$ cat src/rtl/branch_reservation_station.sv
// In-order reservation station for branch/jump ops: holds dispatched ops in a
// circular buffer, wakes operands from the CDB, and issues only the oldest entry.
module branch_reservation_station #(
  parameter int DEPTH = 4,
  parameter int TAG_W = 5
) (
  input  logic                         clk,
  input  logic                         reset,
  input  logic                         flush,
  input  logic                         dispatch_valid,
  output logic                         dispatch_ready,
  input  logic [4:0]                   dispatch_op,
  input  logic [4:0]                   dispatch_rd,
  input  logic [31:0]                  dispatch_pc,
  input  logic [31:0]                  dispatch_imm,
  input  logic                         dispatch_src1_rdy,
  input  logic                         dispatch_src2_rdy,
  input  logic [31:0]                  dispatch_src1,
  input  logic [31:0]                  dispatch_src2,
  input  logic [TAG_W-1:0]             dispatch_tag1,
  input  logic [TAG_W-1:0]             dispatch_tag2,
  input  logic                         cdb_valid,
  input  logic [TAG_W-1:0]             cdb_tag,
  input  logic [31:0]                  cdb_data,
  output logic                         issue_valid,
  input  logic                         issue_ready,
  output logic [105:0]                 issue_rs,
  output logic [31:0]                  issue_pc,
  output logic [$clog2(DEPTH+1)-1:0]   count
);

  localparam int PTR_W = $clog2(DEPTH);
  localparam int CNT_W = $clog2(DEPTH + 1);

  logic               busy_q   [DEPTH];
  logic               busy_d   [DEPTH];
  logic [4:0]         op_q     [DEPTH];
  logic [4:0]         op_d     [DEPTH];
  logic [4:0]         rd_q     [DEPTH];
  logic [4:0]         rd_d     [DEPTH];
  logic [31:0]        pc_q     [DEPTH];
  logic [31:0]        pc_d     [DEPTH];
  logic [31:0]        imm_q    [DEPTH];
  logic [31:0]        imm_d    [DEPTH];
  logic               s1_rdy_q [DEPTH];
  logic               s1_rdy_d [DEPTH];
  logic [TAG_W-1:0]   s1_tag_q [DEPTH];
  logic [TAG_W-1:0]   s1_tag_d [DEPTH];
  logic [31:0]        s1_val_q [DEPTH];
  logic [31:0]        s1_val_d [DEPTH];
  logic               s2_rdy_q [DEPTH];
  logic               s2_rdy_d [DEPTH];
  logic [TAG_W-1:0]   s2_tag_q [DEPTH];
  logic [TAG_W-1:0]   s2_tag_d [DEPTH];
  logic [31:0]        s2_val_q [DEPTH];
  logic [31:0]        s2_val_d [DEPTH];

  logic [PTR_W-1:0]   head_q, head_d;
  logic [PTR_W-1:0]   tail_q, tail_d;
  logic [CNT_W-1:0]   count_q, count_d;

  logic               dispatch_fire_s;
  logic               issue_fire_s;
  logic               disp_hit1_s;
  logic               disp_hit2_s;

  // Handshake and head-entry presentation, all from registered state.
  always_comb begin
    dispatch_ready  = (count_q < CNT_W'(DEPTH));
    issue_valid     = busy_q[head_q] && s1_rdy_q[head_q] && s2_rdy_q[head_q];
    issue_rs        = {op_q[head_q], rd_q[head_q], s1_val_q[head_q],
                       s2_val_q[head_q], imm_q[head_q]};
    issue_pc        = pc_q[head_q];
    count           = count_q;
    dispatch_fire_s = dispatch_valid && dispatch_ready;
    issue_fire_s    = issue_valid && issue_ready;
    disp_hit1_s     = cdb_valid && (cdb_tag == dispatch_tag1);
    disp_hit2_s     = cdb_valid && (cdb_tag == dispatch_tag2);
  end

  // Next-state: CDB wakeup, issue retire, dispatch write, then flush override.
  always_comb begin
    head_d  = head_q;
    tail_d  = tail_q;
    count_d = count_q;
    for (int i = 0; i < DEPTH; i++) begin
      busy_d[i]   = busy_q[i];
      op_d[i]     = op_q[i];
      rd_d[i]     = rd_q[i];
      pc_d[i]     = pc_q[i];
      imm_d[i]    = imm_q[i];
      s1_tag_d[i] = s1_tag_q[i];
      s2_tag_d[i] = s2_tag_q[i];
      if (busy_q[i] && !s1_rdy_q[i] && cdb_valid && (cdb_tag == s1_tag_q[i])) begin
        s1_rdy_d[i] = 1'b1;
        s1_val_d[i] = cdb_data;
      end else begin
        s1_rdy_d[i] = s1_rdy_q[i];
        s1_val_d[i] = s1_val_q[i];
      end
      if (busy_q[i] && !s2_rdy_q[i] && cdb_valid && (cdb_tag == s2_tag_q[i])) begin
        s2_rdy_d[i] = 1'b1;
        s2_val_d[i] = cdb_data;
      end else begin
        s2_rdy_d[i] = s2_rdy_q[i];
        s2_val_d[i] = s2_val_q[i];
      end
    end

    if (issue_fire_s) begin
      busy_d[head_q] = 1'b0;
      head_d         = head_q + PTR_W'(1);
    end else begin
      head_d         = head_q;
    end

    // A dispatched operand whose producer broadcasts this cycle is captured ready.
    if (dispatch_fire_s) begin
      busy_d[tail_q]   = 1'b1;
      op_d[tail_q]     = dispatch_op;
      rd_d[tail_q]     = dispatch_rd;
      pc_d[tail_q]     = dispatch_pc;
      imm_d[tail_q]    = dispatch_imm;
      s1_tag_d[tail_q] = dispatch_tag1;
      s2_tag_d[tail_q] = dispatch_tag2;
      s1_rdy_d[tail_q] = dispatch_src1_rdy || disp_hit1_s;
      s2_rdy_d[tail_q] = dispatch_src2_rdy || disp_hit2_s;
      s1_val_d[tail_q] = dispatch_src1_rdy ? dispatch_src1 : cdb_data;
      s2_val_d[tail_q] = dispatch_src2_rdy ? dispatch_src2 : cdb_data;
      tail_d           = tail_q + PTR_W'(1);
    end else begin
      tail_d           = tail_q;
    end

    case ({dispatch_fire_s, issue_fire_s})
      2'b10:   count_d = count_q + CNT_W'(1);
      2'b01:   count_d = count_q - CNT_W'(1);
      default: count_d = count_q;
    endcase

    if (flush) begin
      for (int i = 0; i < DEPTH; i++) begin
        busy_d[i] = 1'b0;
      end
      head_d  = '0;
      tail_d  = '0;
      count_d = '0;
    end else begin
      count_d = count_d;
    end
  end

  // Control state with synchronous reset.
  always_ff @(posedge clk) begin
    if (reset) begin
      head_q  <= '0;
      tail_q  <= '0;
      count_q <= '0;
      for (int i = 0; i < DEPTH; i++) begin
        busy_q[i] <= 1'b0;
      end
    end else begin
      head_q  <= head_d;
      tail_q  <= tail_d;
      count_q <= count_d;
      for (int i = 0; i < DEPTH; i++) begin
        busy_q[i] <= busy_d[i];
      end
    end
  end

  // Payload and operand state; only meaningful while the entry is busy.
  always_ff @(posedge clk) begin
    if (reset) begin
      for (int i = 0; i < DEPTH; i++) begin
        s1_rdy_q[i] <= 1'b0;
        s2_rdy_q[i] <= 1'b0;
      end
    end else begin
      for (int i = 0; i < DEPTH; i++) begin
        s1_rdy_q[i] <= s1_rdy_d[i];
        s2_rdy_q[i] <= s2_rdy_d[i];
      end
    end
    for (int i = 0; i < DEPTH; i++) begin
      op_q[i]     <= op_d[i];
      rd_q[i]     <= rd_d[i];
      pc_q[i]     <= pc_d[i];
      imm_q[i]    <= imm_d[i];
      s1_tag_q[i] <= s1_tag_d[i];
      s2_tag_q[i] <= s2_tag_d[i];
      s1_val_q[i] <= s1_val_d[i];
      s2_val_q[i] <= s2_val_d[i];
    end
  end

endmodule

$ cat config.mk
export PLATFORM = ihp-sg13g2
export DESIGN_NAME = branch_reservation_station
export DESIGN_NICKNAME = d
export VERILOG_FILES = /design/src/rtl/branch_reservation_station.sv
export SDC_FILE = /design/constraint.sdc
export NUM_CORES = 1
export LEC_CHECK = 0
export BUFFER_PORTS_ARGS = -buffer_cell sg13g2_buf_2
export CAP_MARGIN = 25
export CORE_MARGIN = 17
export CORE_UTILIZATION = 50
export CTS_BUF_LIST = sg13g2_buf_2
export DETAILED_ROUTE_END_ITERATION = 10
export MAX_ROUTING_LAYER = Metal4
export PLACE_DENSITY = 0.71
export SYNTH_ARGS = -nofsm -noshare
export SYNTH_HDL_FRONTEND = slang
export SYNTH_SLANG_ARGS = --single-unit
$ cat constraint.sdc
create_clock -name clk -period 1.1 [get_ports clk]
set_input_delay 0 -clock clk [delete_from_list [all_inputs] [get_ports clk]]
set_output_delay 0 -clock clk [all_outputs]
set_load 0.01 [all_outputs]
==> metrics, run 1 <==
outcome finished, violations left; failing checks fanout limit, setup timing; PwrDens 660 nW/um2; tap cells 0; average cell area after synthesis 24.2 um2; Die W 365 um; Syn-to-layout area delta 47.7%; crit-path max FO 8; CP startpoint kind flip-flop; clock sinks 613; Iteration-0 DRC Markers 1557; Peak VDD IR 16800 uV; maximum clock insertion buffer count 4; final hold viol count 0; fillcell total 3981; first-pass GRT wire length 199000 um; Vias 24.8k; First-pass DRT Iterations 5; Final Power 0.0535 W; Final Worst Setup Slack -600 ps; Ys Warns 1; Synth cell types 35; Seq/Total Area, Yosys 54.8%; Slew Limit Fails 0; Arr. time, crit path 1700 ps; Slew headroom 85.6%; Crit Path Category flip-flop to output pin; GRT overflow 0; H-tree depth 5; Gate Count Post-Synth 2262; DP Area 64800 um2; vias in the first global route 25.8k; setup violators final 682; fmax 0.588 GHz; CTS tree built; Finished Layout Cells 4237; Core Footprint 109000 um2; synthesized area 54800 um2; Final Cell Area 81000 um2; detail-routed via count per cell 5.85; max cap viols 0; ys flop type dfrbpq_1; area of the die 133000 um2; Metal3 wire length 58100 um; max-fanout violation count 1; Metal4 wire len 6740 um; DP Cell Count 3394; worst hold-check path type input pin to flip-flop; gpl congestion 0.686; number of I/O port buffers 335; leakage 2610 nW; Final period util 155%; die height 365 um; min cycle time layout 1700 ps; worst-margin pin slew 362 ps; Post-DP HPWL 92100 um; Clock Latency Late Sink 750 ps; Data required, critical path 1100 ps; Site Rows 87; WL final 140000 um; Setup TNS Final -131860 ps; CTS Buf Count 197; CP Capture Type output pin; # nets final 4337; starting density of the core 50.4%; largest net degree at the start of global routing 17; FF+latch count, synth 613; WL per Instance 33.0 um; WL Metal2 75000 um; initial antenna violation count 1; Root Driver buf_2; RSZ-0062 raised after global routing yes; All-Layer GR Usage 17.6%; Top Ports 336; DRC Markers 0; antenna viol nets, final 0; clock-pin transition on the worst setup and hold timing paths 60 ps; proportion of layout cells with a drive suffix above 1 26.3%; Clock Skews 55.7 ps
-- through the flow --
stage	worst slack, ps	hold slack (ps)	util (%)
final	-600	126	74.5
after detailed placement	-234	215	59.6
after global routing	-825	14.2	74.5
after CTS	-656	3.10	71.8
after floorplan	-16.1	129	-
after global placement	-215	213	59.6
-- repair_timing --
item,4_1_cts,5_1_grt
cloned,0,0
hold buffers,413,14
pin swaps,100,202
setup buffers,64,72
setup endpoints to repair,731,726
resized for setup,374,258
endpoints found under the hold margin,613,38
-- registers in the layout (all words and copies together) (netlist names), 4 cells and up, named ones only --
| name | cells |
|---|---|
| op_q | 20 |
| s2_val_q | 128 |
| s1_rdy_q | 4 |
| rd_q | 20 |
| s1_tag_q | 20 |
| s2_rdy_q | 4 |
| busy_q | 4 |
| imm_q | 128 |
| s2_tag_q | 20 |
| pc_q | 128 |
| s1_val_q | 128 |
-- cells by family (layout without fill, tap and decap cells) --
group / Yosys count / in the layout / synth area share (%)
AO/OA/AOI/OAI: 225 / 225 / 4.45
XOR/XNOR: 54 / 54 / 1.43
buffers and inverters: 241 / 1603 / 5.69
flip-flops: 613 / 613 / 54.8
multiplexers: 668 / 668 / 27.1
other: 1 / 614 / 0.0132
AND/OR/NAND/NOR: 460 / 460 / 6.52
-- worst max-delay path, stage by stage (launching register included) --
cell and delay [ps]:
dfrbpq_2 260, buf_8 110, buf_16 80, buf_2 100, buf_16 80, mux4_1 240
buf_2 110
-- Yosys cell counts (all sizes together) (4+ instances only) --
cell | n | area (um2)
dfrbpq | 613 | 30000
mux2 | 530 | 9620
nand2 | 388 | 2820
buf | 227 | 3050
a22oi | 192 | 2080
mux4 | 138 | 5260
xor2 | 38 | 552
a21oi | 16 | 151
nor2 | 16 | 120
xnor2 | 16 | 232
inv | 14 | 76.2
nor4 | 11 | 131
a221oi | 10 | 145
and2 | 8 | 72.6
nand3b | 8 | 102
o21ai | 7 | 63.5
and3 | 6 | 76.2
nand2b | 4 | 41.7
-- placed cells by master, fill, tap and decap left out, drive strengths merged, types with 2 or more instances in the layout --
master / n
dlygate4sd3: 427
nand3: 3
xor2: 38
and3: 6
and2: 8
o21ai: 7
nand4: 2
inv: 96
nor3: 3
mux4: 138
or3: 3
mux2: 530
buf: 1080
dfrbpq: 613
nand3b: 8
nand2: 388
a221oi: 10
or2: 3
or4: 2
nor2b: 3
a22oi: 192
a21oi: 16
tiehi: 613
nand2b: 4
nor4: 11
nor2: 16
xnor2: 16
-- layout make-up --
class | instances | area, um2 | share of cell area [%]
flip-flops and latches | 613 | 30100 | 37.1
multi-input cells | 1407 | 22400 | 27.7
repair buffers | 1298 | 21600 | 26.7
tie cells | 613 | 4450 | 5.49
clock buffers | 209 | 1900 | 2.34
clock inverters | 82 | 481 | 0.593
inverters | 14 | 81.6 | 0.101
diodes | 1 | 5.44 | 0.00672
-- routing by layer --
layer / part of all wire (%) / track usage, % / vias up
Metal3: 42 / 19.9 / 847
Metal5: 0 / - / -
Metal1: - / - / 12068
Metal2: 54 / 32.1 / 11882
Metal4: 4.8 / 0.423 / 0
-- final timing paths --
check                                              from                      end  slack (ps)  depth (start not counted)
worst min register to register  s1_val_q[2][28]$_DFF_P_  s1_val_q[2][28]$_DFF_P_         290                          2
worst max register to register     busy_q[0]$_SDFF_PP0_   s2_val_q[0][3]$_DFF_P_        -320                          9
worst max-delay path                          flip-flop              issue_pc[5]        -600                          6
worst min-delay path                  dispatch_src1_rdy  s1_val_q[2][20]$_DFF_P_         130                          5
-- where the power goes --
| part | internal, W | switching (W) |
|---|---|---|
| sequential | 0.0345 | 0.00136 |
| clock | 0.00400 | 0.00620 |
| combinational | 0.00445 | 0.00300 |
| total | 0.0429 | 0.0106 |
No activity file was read; power rests on OpenSTA's default activity.
==> run 2: changes to the inputs <==
Settings changed: BUFFER_PORTS_ARGS -buffer_cell sg13g2_buf_2 to -buffer_cell sg13g2_buf_4, PLACE_DENSITY 0.71 to 0.84.
==> run 2 against run 1 <==
Compared with the run above:
- the run still ends with fanout limit, setup timing unresolved
- wire length up 31%
- sequential share of layout area is 0.37 points lower
- critical endpoint is now issue_rs[45]
- via count increased by 16%
- first-iteration DRC count grew 100%
- sequential power is essentially flat
- fmax down 5.9%
- core utilization rose by 0.77 points
- setup slack worse by 110 ps
- largest cell class unchanged
- flip-flop and latch count stayed put
- non-clock buffer count decreased by 36
==> metrics, run 2 (synthesized netlist as in run 1, its figures left out) <==
outcome finished, violations left; failing checks fanout limit, setup timing; H-tree depth 5; All-Layer GR Usage 21.6%; most common cell after layout, fill and taps aside tiehi; Iteration-0 DRC Markers 3162; min cycle time layout 1810 ps; R2R setup slack -380 ps; crit-path cells buf_8, buf_8, buf_16, buf_2, mux4_1, buf_4; die height 365 um; Core Footprint 109000 um2; Final Cell Area 81900 um2; CTS tree built; largest net degree at the start of global routing 17; WL per Instance 43.6 um; Clock Skews 70.0 ps; Crit path buffers/inverters 5; Syn-to-layout area delta 49.3%; Final Worst Setup Slack -706 ps; detail-routed via count per cell 6.84; Finished Layout Cells 4190; initial antenna violation count 1; fillcell total 3492; starting density of the core 50.4%; setup violators final 690; worst-margin pin slew 375 ps; Root Driver buf_2; proportion of layout cells with a drive suffix above 1 25.0%; Data required, critical path 1100 ps; area of the die 133000 um2; tap cells 0; max cap viols 0; DRC Markers 0; vias in the first global route 27.5k; leakage 2670 nW; CP top delay family buffers and inverters; Slew Limit Fails 0; DP Area 67200 um2; WL Metal2 88700 um; Setup TNS Final -171780 ps; most prevalent standard cell on the critical path buf_8; first-pass GRT wire length 237000 um; Reg power frac 65.0%; CTS Buf Count 193; DP Cell Count 3399; Clock power frac 19.6%; final hold viol count 0; slowest library cell on the worst path mux4_1; Switching Fraction 22.3%; Top Ports 336; CP Capture Type output pin; crit-path max FO 6; number of I/O port buffers 335; Final Util 75.3%; gpl congestion 0.693; Metal4 wire len 25700 um; fmax 0.554 GHz; top routing layer in use Metal4; # nets final 4297; GRT overflow 0; clock sinks 613; Pint 0.0432 W; maximum clock insertion buffer count 4; Post-DP HPWL 91000 um; Slew headroom 85.0%; Die W 365 um; Peak VDD IR 12900 uV; Crit Path Category flip-flop to output pin; Vias 28.7k; Comb power frac 15.4%; Site Rows 87; clock-pin transition on the worst setup and hold timing paths 100 ps; Metal3 wire length 68100 um; Arr. time, crit path 1810 ps; antenna viol nets, final 0; WL final 183000 um; PwrDens 679 nW/um2; Final period util 164%; max-fanout violation count 1; RSZ-0062 raised after global routing yes; Final Power 0.0556 W; First-pass DRT Iterations 5; switching power 0.0124 W; Clock Latency Late Sink 770 ps; most frequent cells in the layout tiehi, dfrbpq_1, mux2_1; CP startpoint kind flip-flop; worst hold-check path type input pin to flip-flop; CP max stage delay 300 ps
## run 2: through the flow
step | setup WS (ps) | hold slack (ps)
3_3_place_gp | -183 | 170
2_1_floorplan | -16.1 | 129
6_report | -706 | 74.1
5_1_grt | -853 | -32.2
3_5_place_dp | -180 | 177
4_1_cts | -653 | 0.426
## run 2: path summary, 6_finish.rpt
kind / depth (start not counted) / startpoint / to
worst min register to register: 2 / s1_val_q[0][26]$_DFF_P_ / s1_val_q[0][26]$_DFF_P_
worst min-delay path: 5 / dispatch_src1[10] / s1_val_q[3][10]$_DFF_P_
worst max register to register: 9 / busy_q[1]$_SDFF_PP0_ / s2_val_q[1][9]$_DFF_P_
worst max-delay path: 6 / flip-flop / issue_rs[45]
## run 2: power by group through the flow
stage | combinational [W] | sequential, W | clock (W)
after floorplan | 0.00382 | 0.0357 | 0
after global placement | 0.00604 | 0.0361 | 0
after detailed placement | 0.00617 | 0.0362 | 0
after CTS | 0.00745 | 0.0357 | 0.00976
after global routing | 0.00897 | 0.0363 | 0.0116
final | 0.00856 | 0.0361 | 0.0109
## run 2: repair_timing
item	in CTS	in global routing
resized for setup	383	112
setup buffers	86	30
setup endpoints to repair	711	733
hold buffers	386	30
endpoints found under the hold margin	613	53
pin swaps	188	66
## run 2: worst min-delay path: stages
cell and delay, ps:
dlygate4sd3_1 360, buf_4 90, mux2_1 200, a22oi_1 100, nand2_1 40
## run 2: cell type report
| class | count | area, um2 | area share (%) |
|---|---|---|---|
| repair buffers | 1262 | 22700 | 27.8 |
| clock inverters | 71 | 399 | 0.488 |
| tie cells | 613 | 4450 | 5.43 |
| diodes | 1 | 5.44 | 0.00665 |
| multi-input cells | 1407 | 22200 | 27.2 |
| clock buffers | 209 | 1900 | 2.32 |
| flip-flops and latches | 613 | 30100 | 36.7 |
| inverters | 14 | 81.6 | 0.0997 |
## run 2: routing by layer
| metal | GRT usage, % | vias to the layer above |
|---|---|---|
| Metal4 | 2.07 | 0 |
| Metal2 | 40.6 | 13974 |
| Metal5 | - | - |
| Metal1 | - | 11993 |
| Metal3 | 22.2 | 2692 |
